## config.mk

```make
export PLATFORM = asap7
export DESIGN_NAME = traffic_phase_scheduler
export DESIGN_NICKNAME = d
export VERILOG_FILES = /design/src/rtl/traffic_pkg.sv /design/src/rtl/traffic_phase_scheduler_second_tick_gen.sv /design/src/rtl/traffic_phase_scheduler.sv
export SDC_FILE = /design/constraint.sdc
export NUM_CORES = 1
export LEC_CHECK = 0
export ABC_AREA = 1
export BUFFER_PORTS_ARGS = -buffer_cell BUFx2_ASAP7_75t_R
export CAP_MARGIN = 40
export CORE_MARGIN = 2.5
export CORE_UTILIZATION = 50
export CORNER = WC
export CTS_BUF_LIST = BUFx16f_ASAP7_75t_R
export DETAILED_ROUTE_END_ITERATION = 6
export GPL_TIMING_DRIVEN = 0
export PLACE_DENSITY = 0.71
export SLEW_MARGIN = 25
export SYNTH_ARGS = -nofsm -noshare
export SYNTH_HDL_FRONTEND = slang
export SYNTH_SLANG_ARGS = --single-unit
export TNS_END_PERCENT = 5
```

## constraint.sdc

```tcl
# times in ps, capacitances in fF
create_clock -name clk -period 740 [get_ports clk]
set_clock_uncertainty 15 [all_clocks]
set_input_delay 74 -clock clk [delete_from_list [all_inputs] [get_ports clk]]
set_output_delay 74 -clock clk [all_outputs]
set_load 5 [all_outputs]
```

## src/rtl/traffic_pkg.sv

```systemverilog
// Shared lamp encodings, phase codes and per-phase duration lookup for the
// two-direction intersection scheduler.
package traffic_pkg;

  localparam logic [2:0] LIGHT_GREEN  = 3'b001;
  localparam logic [2:0] LIGHT_YELLOW = 3'b010;
  localparam logic [2:0] LIGHT_RED    = 3'b100;

  typedef enum logic [2:0] {
    ST_IDLE      = 3'd0,
    ST_NS_GREEN  = 3'd1,
    ST_NS_YELLOW = 3'd2,
    ST_ALLRED_1  = 3'd3,
    ST_EW_GREEN  = 3'd4,
    ST_EW_YELLOW = 3'd5,
    ST_ALLRED_2  = 3'd6,
    ST_PED_WALK  = 3'd7
  } phase_e;

  // Emergency hold reports the IDLE code; a separate hold flag tells them apart.
  localparam phase_e ST_EMERG_HOLD = ST_IDLE;

  function automatic int unsigned phase_dur(phase_e s, int unsigned green_sec,
                                            int unsigned yellow_sec, int unsigned allred_sec,
                                            int unsigned ped_sec);
    case (s)
      ST_NS_GREEN, ST_EW_GREEN:   return green_sec;
      ST_NS_YELLOW, ST_EW_YELLOW: return yellow_sec;
      ST_ALLRED_1, ST_ALLRED_2:   return allred_sec;
      ST_PED_WALK:                return ped_sec;
      default:                    return 1;
    endcase
  endfunction

  function automatic logic [2:0] lamp_for(phase_e s, logic is_ew);
    if (s == (is_ew ? ST_EW_GREEN : ST_NS_GREEN))
      return LIGHT_GREEN;
    else if (s == (is_ew ? ST_EW_YELLOW : ST_NS_YELLOW))
      return LIGHT_YELLOW;
    else
      return LIGHT_RED;
  endfunction

endpackage

```

## src/rtl/traffic_phase_scheduler_second_tick_gen.sv

```systemverilog
// Clock-to-seconds prescaler: emits one tick per CLK_PER_SEC enabled cycles,
// restartable from zero by a synchronous clear.
module second_tick_gen #(
  parameter int CLK_PER_SEC = 100
) (
  input  logic clk,
  input  logic rst,
  input  logic en,
  input  logic clr,
  output logic tick
);

  localparam int PW = $clog2(CLK_PER_SEC);
  localparam logic [PW-1:0] LAST = PW'(CLK_PER_SEC - 1);

  logic [PW-1:0] cnt;

  assign tick = en && (cnt == LAST);

  always_ff @(posedge clk or posedge rst) begin
    if (rst)
      cnt <= '0;
    else if (clr)
      cnt <= '0;
    else if (en)
      cnt <= (cnt == LAST) ? '0 : cnt + 1'b1;
  end

endmodule

```

## src/rtl/traffic_phase_scheduler.sv

```systemverilog
// Intersection phase sequencer: NS/EW green-yellow-allred cycling with a
// pedestrian walk handshake and an emergency all-red override.
module traffic_phase_scheduler
  import traffic_pkg::*;
#(
  parameter int CLK_PER_SEC       = 100,
  parameter int CNT_WIDTH         = 8,
  parameter int GREEN_SEC         = 20,
  parameter int YELLOW_SEC        = 3,
  parameter int ALLRED_SEC        = 2,
  parameter int PED_SEC           = 10,
  parameter int LIGHT_STATE_WIDTH = 3
) (
  input  logic                         clk,
  input  logic                         rst,
  input  logic                         en,
  input  logic                         ped_req,
  input  logic                         emerg,
  output logic [LIGHT_STATE_WIDTH-1:0] ns_light,
  output logic [LIGHT_STATE_WIDTH-1:0] ew_light,
  output logic                         walk,
  output logic                         ped_ack,
  output logic                         sec_tick,
  output logic [CNT_WIDTH-1:0]         remain,
  output logic [2:0]                   phase
);

  phase_e st, nxt_st;
  logic   hold, nxt_hold;
  logic   leave, expire, enter_walk, ped_pending;

  second_tick_gen #(.CLK_PER_SEC(CLK_PER_SEC)) u_tick (
    .clk  (clk),
    .rst  (rst),
    .en   (en),
    .clr  (leave || hold),
    .tick (sec_tick)
  );

  assign phase      = st;
  assign expire     = sec_tick && (remain == '0);
  assign enter_walk = leave && !nxt_hold && (nxt_st == ST_PED_WALK);

  // Emergency outranks both timer expiry and a pending walk; yellows always finish.
  always_comb begin
    nxt_st   = st;
    nxt_hold = hold;
    leave    = 1'b0;
    if (en) begin
      if (hold) begin
        if (!emerg) begin
          leave    = 1'b1;
          nxt_hold = 1'b0;
          nxt_st   = ST_ALLRED_2;
        end
      end else begin
        case (st)
          ST_IDLE: begin
            leave = 1'b1;
            if (emerg) nxt_hold = 1'b1;
            else       nxt_st   = ST_NS_GREEN;
          end
          ST_NS_GREEN: if (emerg || expire) begin
            leave  = 1'b1;
            nxt_st = ST_NS_YELLOW;
          end
          ST_EW_GREEN: if (emerg || expire) begin
            leave  = 1'b1;
            nxt_st = ST_EW_YELLOW;
          end
          ST_NS_YELLOW, ST_EW_YELLOW: if (expire) begin
            leave = 1'b1;
            if (emerg) begin
              nxt_hold = 1'b1;
              nxt_st   = ST_EMERG_HOLD;
            end else begin
              nxt_st = (st == ST_NS_YELLOW) ? ST_ALLRED_1 : ST_ALLRED_2;
            end
          end
          default: if (emerg) begin
            leave    = 1'b1;
            nxt_hold = 1'b1;
            nxt_st   = ST_EMERG_HOLD;
          end else if (expire) begin
            leave = 1'b1;
            case (st)
              ST_ALLRED_1: nxt_st = ST_EW_GREEN;
              ST_ALLRED_2: nxt_st = ped_pending ? ST_PED_WALK : ST_NS_GREEN;
              default:     nxt_st = ST_NS_GREEN;
            endcase
          end
        endcase
      end
    end
  end

  always_ff @(posedge clk or posedge rst) begin
    if (rst) begin
      st          <= ST_IDLE;
      hold        <= 1'b0;
      ns_light    <= LIGHT_STATE_WIDTH'(LIGHT_RED);
      ew_light    <= LIGHT_STATE_WIDTH'(LIGHT_RED);
      walk        <= 1'b0;
      ped_ack     <= 1'b0;
      remain      <= '0;
      ped_pending <= 1'b0;
    end else begin
      ped_ack <= 1'b0;
      if (leave) begin
        st       <= nxt_st;
        hold     <= nxt_hold;
        ns_light <= LIGHT_STATE_WIDTH'(lamp_for(nxt_st, 1'b0));
        ew_light <= LIGHT_STATE_WIDTH'(lamp_for(nxt_st, 1'b1));
        walk     <= enter_walk;
        remain   <= nxt_hold ? '0 :
                    CNT_WIDTH'(phase_dur(nxt_st, GREEN_SEC, YELLOW_SEC,
                                         ALLRED_SEC, PED_SEC) - 1);
        if (enter_walk) begin
          ped_pending <= 1'b0;
          ped_ack     <= 1'b1;
        end
      end else if (sec_tick) begin
        remain <= remain - 1'b1;
      end
      // A request arriving on the walk entry edge or during the walk is dropped.
      if (en && ped_req && (st != ST_PED_WALK) && !enter_walk)
        ped_pending <= 1'b1;
    end
  end

endmodule

```

==> results of run 1 <==
[cell usage in the layout (no fill, tap or decap)]
cell | synthesis | final
AOI211x1 | 1 | 1
AO21x1 | 15 | 15
INVx4 | 1 | 1
AOI22x1 | 1 | 1
NAND2x2 | 7 | 7
NOR3x2 | 1 | 1
OAI22x1 | 3 | 3
BUFx16f | 0 | 3
INVx2 | 13 | 14
BUFx4f | 1 | 1
INVx3 | 1 | 2
AOI221x1 | 1 | 1
NOR3x1 | 4 | 4
OAI21x1 | 14 | 14
DFFASRHQNx1 | 28 | 28
NOR2x2 | 7 | 7
AND3x1 | 14 | 14
TIEHIx1 | 1 | 28
OA21x2 | 9 | 9
AND2x2 | 11 | 11
NAND3x2 | 3 | 3
OR4x1 | 1 | 1
BUFx3 | 2 | 2
BUFx2 | 2 | 24
OR3x1 | 4 | 4
BUFx6f | 0 | 2
XOR2x2 | 7 | 7
NOR2x1 | 24 | 24
INVx1 | 35 | 34
AO21x2 | 1 | 1
NAND3x1 | 2 | 2
NAND2x1 | 25 | 25
AOI21x1 | 20 | 20
[cell type report]
class                   count  area share
flip-flops and latches     28       0.273
inverters                  50      0.0634
well taps                  58      0.0435
clock buffers               3      0.0248
multi-input cells         175       0.502
repair buffers             24      0.0488
plain buffers               5      0.0113
tie cells                  28      0.0315
clock inverters             1     0.00188
[metal layers]
metal	global-route usage	vias to the layer above	share of wire
M1	-	900	-
M2	0.105	1220	0.42
M3	0.0875	80	0.49
M4	0.0137	16	0.068
M5	0.00826	0	0.020
M6	0	0	0
M7	0	-	0
[kinds of logic (layout without fill, tap and decap cells)]
family | Yosys count | in the layout | share of synthesized area
AND/OR/NAND/NOR | 103 | 103 | 0.336
AO/OA/AOI/OAI | 65 | 65 | 0.220
buffers and inverters | 55 | 83 | 0.0874
flip-flops | 28 | 28 | 0.321
XOR/XNOR | 7 | 7 | 0.0340
other | 1 | 28 | 0.00132
[power by group through the flow]
stage / sequential (mW) / combinational [mW] / clock [mW]
after floorplan: 0.0534 / 0.134 / 0
after global placement: 0.0544 / 0.155 / 0
after detailed placement: 0.0545 / 0.156 / 0
after CTS: 0.0540 / 0.157 / 0.0354
after global routing: 0.0547 / 0.164 / 0.0367
final: 0.0539 / 0.155 / 0.0351
[worst paths after layout]
check                                             to  slack, ps  cells past startpoint
setup reg to reg             ped_pending$_DFFE_PP0P_        118                     12
hold / removal             u_tick.cnt[4]$_DFFE_PP0P_         23                      2
min in group clk             ped_pending$_DFFE_PP0P_         65                      3
hold reg to reg              ns_light[2]$_DFFE_PP1P_         69                      1
max in group asynchronous    ew_light[2]$_DFFE_PP1P_        564                      4
setup / recovery             ped_pending$_DFFE_PP0P_        118                     12
[registers in the layout, indices dropped and copies added, names as in the netlist]
register     count
hold             1
ew_light         3
ped_ack          1
remain           8
walk             1
ped_pending      1
u_tick.cnt       7
ns_light         3
phase            3
[critical path: stages (launching register included)]
cell         delay [ps]
DFFASRHQNx1         123
NAND2x1              49
NOR2x2               37
NAND2x2              28
NOR2x2               30
NAND2x2              35
NOR2x1               28
AOI211x1             33
AOI21x1              55
INVx3                44
NOR2x1               34
NAND2x2              38
OA21x2               39
[through the flow]
step / area [um^2] / power [mW] / cells / utilization
after global placement: 37.5 / 0.209 / 366 / 0.595
after global routing: 38.8 / 0.256 / 372 / 0.617
after CTS: 38.8 / 0.246 / 372 / 0.617
after floorplan: 34.2 / 0.188 / 286 / -
final: 38.8 / 0.244 / 372 / 0.617
after detailed placement: 37.8 / 0.211 / 368 / 0.600
==> qor.csv, run 1 <==
metric,value,unit
reg2reg start,remain[3]$_DFFE_PP0P_,
wire length on M2,256,um
clock network power share,0.144,
fin nets,320,
largest net degree at the start of global routing,17,
area grow syn2layout,17.6,%
Synth Cell Area,33.0,um^2
number of global-route vias before repair,2147,
Final Hold Vio Count,0,
Clock Tree Buf Depth,2,
vias per cell,5.96,
Max Clk Rate,1.61,GHz
dpl hpwl,506,um
slew margin rel.,0.596,
M4 Routed Length,42,um
worst hold slack,23.0,ps
worst vdd ir,1830,uV
DRT iter0 DRCs,44,
CTS tree,built,
largest fanout on the critical path,8,
I/O pins,25,
"CTS clk-pin slew, worst paths",18,ps
CTS-repair resized insts,0,
gr ovfl total,0,
Gate power share,0.636,
most frequent cell after synthesis,INVx1,
share of cells above drive strength 1,0.303,
clock sink total,28,
Int Power,0.122,mW
all-layer global routing usage,0.0446,
hold buffers post-CTS,0,
Syn. warnings,1,
Synth area leader,DFFASRHQNx1,
final count of negative-setup-slack endpoints,0,
Die ar.,172,um^2
routed via count,2216,
Post-synth top cells,"INVx1, DFFASRHQNx1, NAND2x1, NOR2x1, AOI21x1",
Fillers,373,
root buffer cell,BUFx16f,
DRT Pass-1 Iters,3,
area share of the largest cell type after synthesis,0.321,
Multi-input gate area,19.5,um^2
post-synth cell types,31,
antenna cells,0,
first-pass GRT wire length,1.04,mm
final period utilization,0.840,
Clock Latency Late Sink,52,ps
Routed WL,615,um
Synth area leaders,"DFFASRHQNx1, AOI21x1, NAND2x1, NOR2x1, OAI21x1",
CP endpoint kind,flip-flop,
Net Sw Frac,0.498,
WS Path Type,flip-flop to flip-flop,
Mapped Cells,259,
post-synthesis sequential area ratio,0.321,
ys async rst share,1.00,
minimum clock period,622,ps
Worst EP required,749,ps
leakage,386,nW
outcome,"complete, no violations",
ys flop type,DFFASRHQNx1,
gpl congestion,0.551,
pre-CTS setup slack,120,ps
H-tree depth,1,
"Slew Viols, Final",0,
FP Rows,29,
core footprint,63.0,um^2
share of power burned in registers,0.221,
drc violations,0,
final worst slack,118,ps
RSZ-0062 raised after global routing,no,
wire length per cell,1.65,um
Post-CTS Repair Setup Buffers,0,
Initial Util,0.524,
Switch Pwr,0.122,mW
Die Y,13.1,um
Setup TNS,0,ps
Seq. cell area,10.6,um^2
syn avg cell area,0.128,um^2
Synth Register Bits,28,
CP Launch Type,flip-flop,
Hold Crit Class,input port to async pin,
die extent in x,13.1,um
CP startpoint,remain[3]$_DFFE_PP0P_,
remaining antenna violation count after routing,0,
measured slew at the worst slew-check pin,129,ps
power per cell area,6290,mW/mm^2
I/O Buffers,22,
crit path DAT,631,ps
max-cap violations,0,
TritonCTS buffer count,3,
wire length on M3,303,um
Power figures use the tool's default switching activity.
==> inputs of run 2 (changes only) <==
PLACE_DENSITY = 0.74   (was 0.71)
clock period = 556 ps   (was 740 ps; I/O delays follow)
==> run 2 against run 1 <==
Net effect:
- the flow now finishes with violations (setup timing)
- total power grew 49%
- combinational power increased by 59%
- first-iteration DRC count up 70%
- largest cell class unchanged
- non-clock buffer count rose by 41
- die area unchanged
- clock-buffer cell count unchanged
- sequential share of layout area is 2.3 points lower
- critical path depth increased by 2
- via count is 14% higher
- global-route usage grew 0.19 points
- critical path type unchanged
- cell count rose by 11%
==> qor.csv, run 2 (same netlist as run 1, synthesis figures left out) <==
metric,value,unit
Largest Register,remain,
minimum clock period,557,ps
root buffer cell,BUFx16f,
FP Rows,29,
Final Hold Vio Count,0,
DRT Pass-1 Iters,4,
"most common cell after layout, fill and taps aside",BUFx2,
clock sink total,28,
DRT iter0 DRCs,75,
"CTS clk-pin slew, worst paths",18,ps
Die ar.,172,um^2
area grow syn2layout,28.6,%
I/O pins,25,
placed cells,368,
Worst path max stage delay,106,ps
final count of negative-setup-slack endpoints,1,
crit path DAT,564,ps
largest net degree at the start of global routing,17,
Die Y,13.1,um
CP endpoint kind,flip-flop,
failing checks,setup timing,
drc violations,0,
hold buffers post-CTS,0,
Clock Latency Late Sink,53,ps
gr ovfl total,0,
CP Launch Type,flip-flop,
final worst slack,-0.506,ps
Initial Util,0.524,
routed via count,2524,
worst path bufs/invs,3,
total power,0.364,mW
Hold Crit Class,input port to async pin,
Non-Filler Instances,413,
"Slew Viols, Final",0,
worst vdd ir,2560,uV
worst hold slack,1.54,ps
CP Cell Sequence,INVx2 > NAND2x2 > NOR2x2 > NAND3x2 > NOR2x2 > NAND2x1 > AOI21x1 > NOR2x2 > INVx2 > AOI21x1 > BUFx3 > NAND2x1 > OAI21x1 > OA21x2,
placed instance area,37.8,um^2
TritonCTS buffer count,3,
first-pass GRT wire length,1.09,mm
power per cell area,8570,mW/mm^2
gpl congestion,0.523,
CTS tree,built,
most frequent CP cell,NOR2x2,
max reg flops,8,
Largest regs,"remain (8), u_tick.cnt (7)",
vias per cell,6.11,
leakage,459,nW
slowest stage cell on the critical path,DFFASRHQNx1,
FF-to-FF setup slack,-0.5,ps
share of cells above drive strength 1,0.400,
fin nets,361,
dpl hpwl,510,um
"delay-heaviest family, CP",simple AND/OR/NAND/NOR gates,
most frequent cells in the layout,"BUFx2, INVx1, DFFASRHQNx1, TIEHIx1, NAND2x1",
fin util,0.674,
WS Path Type,flip-flop to flip-flop,
slew margin rel.,0.633,
all-layer global routing usage,0.0465,
number of global-route vias before repair,2215,
measured slew at the worst slew-check pin,117,ps
remaining antenna violation count after routing,0,
max-cap violations,0,
design area,42.5,um^2
largest fanout on the critical path,5,
wire length per cell,1.66,um
core footprint,63.0,um^2
final period utilization,1.00,
Clock Tree Buf Depth,2,
I/O Buffers,22,
Worst EP required,564,ps
Max Clk Rate,1.80,GHz
Routed WL,684,um
RSZ-0062 raised after global routing,yes,
antenna cells,0,
outcome,finished with violations,
H-tree depth,1,
die extent in x,13.1,um
run 2: cell types whose count changed in the layout (fill, tap and decap cells not counted), sizes merged:
cell,before,now
BUF,32,73
run 2: worst reg2reg max path, stage delays in order, from the launching register on:
cell and delay [ps]:
DFFASRHQNx1 106, INVx2 30, NAND2x2 27, NOR2x2 22, NAND3x2 36, NOR2x2 40, NAND2x1 33, AOI21x1 25
NOR2x2 22, INVx2 13, AOI21x1 41, BUFx3 42, NAND2x1 14, OAI21x1 23, OA21x2 37
run 2: path summary, 6_finish.rpt:
check                                           from                       to  depth (start not counted)
min reg2reg                  ns_light[2]$_DFFE_PP1P_  ns_light[2]$_DFFE_PP1P_                          1
max reg2reg                u_tick.cnt[0]$_DFFE_PP0P_  ns_light[1]$_DFFE_PP0P_                         14
max in group asynchronous                        rst  ew_light[2]$_DFFE_PP1P_                          4
min                                              rst        ped_ack$_DFF_PP0_                          2
min in group clk                             ped_req  ped_pending$_DFFE_PP0P_                          3
max                        u_tick.cnt[0]$_DFFE_PP0P_  ns_light[1]$_DFFE_PP0P_                         14
run 2: what timing repair did:
action                                  in CTS  in global routing
hold endpoints to repair                     0                  0
pin swaps                                   11                 25
endpoints found under the setup margin      16                 14
gates resized for setup                      4                 10
setup buffers                               22                 19
run 2: through the flow:
step           setup slack [ps]  setup TNS, ps
2_1_floorplan             -14.9          -53.1
3_3_place_gp              -61.5           -528
3_5_place_dp              -66.5           -605
4_1_cts                    1.17              0
5_1_grt                   -18.4          -84.6
6_report                 -0.506         -0.506
run 2: final cells by class:
type,instances,area [um^2]
inverters,50,2.52
clock inverters,1,0.0729
repair buffers,65,5.26
tie cells,28,1.22
fillers,328,20.5
flip-flops and latches,28,10.6
plain buffers,5,0.510
well taps,58,1.69
clock buffers,3,0.962
multi-input cells,175,19.6
run 2: power breakdown:
group | leakage, nW | total, mW | switching [mW] | internal, mW
sequential | 59.2 | 0.0697 | 0.0111 | 0.0586
combinational | 377 | 0.247 | 0.146 | 0.100
clock | 22.3 | 0.0471 | 0.0172 | 0.0299
total | 459 | 0.364 | 0.174 | 0.189
run 2: metal layers:
layer	share of wire	global-route usage	wire [um]
M2	0.40	0.109	271
M5	0.018	0.00917	12
M3	0.50	0.0932	342
M7	0	0	0
M6	0	0	0
M4	0.085	0.0122	58
==> inputs of run 3 (changes only) <==
ABC_AREA = unset   (was 1)
==> run 3 against run 2 <==
Net effect:
- the run still ends with setup timing unresolved
- die area down 6.6%
- clock-buffer cell count unchanged
- register-to-register slack worse by 13 ps
- flip-flop and latch count unchanged
- sequential power down 14%
- critical path type unchanged
- critical endpoint is now ns_light[2]$_DFFE_PP1P_
- largest power group unchanged
==> qor.csv, run 3 <==
metric,value,unit
failing checks,setup timing,
placed cells,321,
"CTS clk-pin slew, worst paths",18,ps
DRT iter0 DRCs,36,
most frequent cell after synthesis,DFFASRHQNx1,
placed instance area,34.3,um^2
outcome,finished with violations,
total power,0.270,mW
Worst EP required,559,ps
Post-synth top cells,"DFFASRHQNx1, INVx1, AND3x1",
ys flop type,DFFASRHQNx1,
Worst path max stage delay,105,ps
reg2reg start,remain[4]$_DFFE_PP0P_,
H-tree depth,1,
root buffer cell,BUFx16f,
CP Cell Sequence,AND5x2 > AND3x4 > AND4x1 > OA22x2 > AO22x2 > BUFx12f > BUFx6f > XNOR2x2 > AOI22x1,
dpl hpwl,472,um
CP endpoint kind,flip-flop,
Int Power,0.154,mW
final period utilization,1.02,
final worst slack,-13.7,ps
minimum clock period,570,ps
Largest Register,remain,
largest net degree at the start of global routing,17,
slew margin rel.,0.700,
Hold Crit Class,input port to async pin,
clock network power share,0.173,
vias per cell,6.47,
Die ar.,161,um^2
DRT Pass-1 Iters,4,
worst hold slack,24.4,ps
Final Hold Vio Count,0,
drc violations,0,
Synth area leaders,"DFFASRHQNx1, AND3x1, INVx1, OA21x2, AND2x2",
crit path DAT,573,ps
FP Rows,27,
post-synth cell types,42,
largest fanout on the critical path,7,
first-pass GRT wire length,1.04,mm
final count of negative-setup-slack endpoints,6,
routed via count,2240,
pre-CTS setup slack,-43.2,ps
share of cells above drive strength 1,0.421,
max-cap violations,0,
post-synthesis sequential area ratio,0.359,
TritonCTS buffer count,3,
fin util,0.666,
Mapped Cells,216,
antenna cells,0,
Gate power share,0.605,
CTS tree,built,
design area,37.0,um^2
RSZ-0062 raised after global routing,yes,
FF-to-FF setup slack,-14,ps
Largest regs,"remain (8), u_tick.cnt (7)",
Switch Pwr,0.116,mW
measured slew at the worst slew-check pin,95.9,ps
remaining antenna violation count after routing,0,
Setup TNS,-49.0,ps
gpl congestion,0.531,
Clock Tree Buf Depth,2,
die extent in x,12.7,um
I/O pins,25,
worst r2r path cells,9,
Die Y,12.7,um
Synth area leader,DFFASRHQNx1,
max reg flops,8,
"Slew Viols, Final",0,
fin nets,298,
slowest stage cell on the critical path,DFFASRHQNx1,
clock sink total,28,
gr ovfl total,0,
ys async rst share,1.00,
area share of the largest cell type after synthesis,0.359,
most frequent cells in the layout,"BUFx2, DFFASRHQNx1, TIEHIx1",
I/O Buffers,22,
"most common cell after layout, fill and taps aside",BUFx2,
FF-to-FF End,ns_light[2]$_DFFE_PP1P_,
WS Path Type,flip-flop to flip-flop,
leakage,430,nW
Fillers,308,
Synth Register Bits,28,
core footprint,55.5,um^2
Syn. warnings,1,
power per cell area,7310,mW/mm^2
all-layer global routing usage,0.0487,
Net Sw Frac,0.430,
share of power burned in registers,0.222,
Clock Latency Late Sink,53,ps
syn avg cell area,0.137,um^2
Max Clk Rate,1.76,GHz
wire length per cell,1.84,um
Non-Filler Instances,346,
worst vdd ir,2300,uV
area grow syn2layout,25.2,%
number of global-route vias before repair,2091,
Initial Util,0.532,
CP Launch Type,flip-flop,
Synth Cell Area,29.5,um^2
Routed WL,635,um
run 3: critical path: cells and delay by family (launching register included):
kind,cells,cell delay (ps)
AND/OR/NAND/NOR,3,204
flip-flops,1,105
AO/OA/AOI/OAI,3,99
buffers and inverters,2,56
XOR/XNOR,1,51
run 3: cell type report:
type	instances	area [um^2]	area share
Clock buffer	3	0.962	0.0260
Inverter	30	1.53	0.0414
Tie cell	28	1.22	0.0331
Clock inverter	1	0.0729	0.00197
Tap cell	54	1.57	0.0426
Multi-Input combinational cell	139	15.6	0.421
Sequential cell	28	10.6	0.287
Buffer	17	1.78	0.0481
Timing Repair Buffer	46	3.66	0.0989
run 3: what timing repair did:
item / in CTS / in global routing
cloned: 0 / 0
setup buffers: 16 / 5
endpoints found under the hold margin: 5 / 0
hold buffers: 1 / 0
setup endpoints to repair: 12 / 14
pin swaps: 8 / 8
resized for setup: 1 / 2
run 3: logic make-up after synthesis:
family	synth area share
buf+inv	0.112
compound gates	0.206
other cells	0.00148
xor+xnor	0.0380
flops	0.359
simple gates	0.283
run 3: how the worst max path moves through the flow:
stage | start | end | slack, ps
6_report | remain[4]$_DFFE_PP0P_ | ns_light[2]$_DFFE_PP1P_ | -14
2_1_floorplan | u_tick.cnt[0]$_DFFE_PP0P_ | remain[1]$_DFFE_PP0P_ | -12
5_1_grt | u_tick.cnt[0]$_DFFE_PP0P_ | ns_light[2]$_DFFE_PP1P_ | -27
3_5_place_dp | u_tick.cnt[0]$_DFFE_PP0P_ | remain[1]$_DFFE_PP0P_ | -43
4_1_cts | u_tick.cnt[0]$_DFFE_PP0P_ | walk$_DFFE_PP0P_ | -19
3_3_place_gp | u_tick.cnt[0]$_DFFE_PP0P_ | remain[1]$_DFFE_PP0P_ | -43
run 3: power by group through the flow:
stage	Clock, mW	Sequential [mW]	Combinational, mW
detailed placement	0	0.0623	0.154
floorplan	0	0.0608	0.131
global route	0.0490	0.0609	0.171
finish	0.0468	0.0600	0.164
global placement	0	0.0620	0.153
CTS	0.0471	0.0603	0.162
run 3: routing by layer:
layer  wire [um]  up-vias  track usage
M5            11        0      0.00822
M3           341      115        0.105
M7             0        -            0
M6             0        0            0
M1             -      874            -
M4            61       18       0.0215
M2           220     1233       0.0992
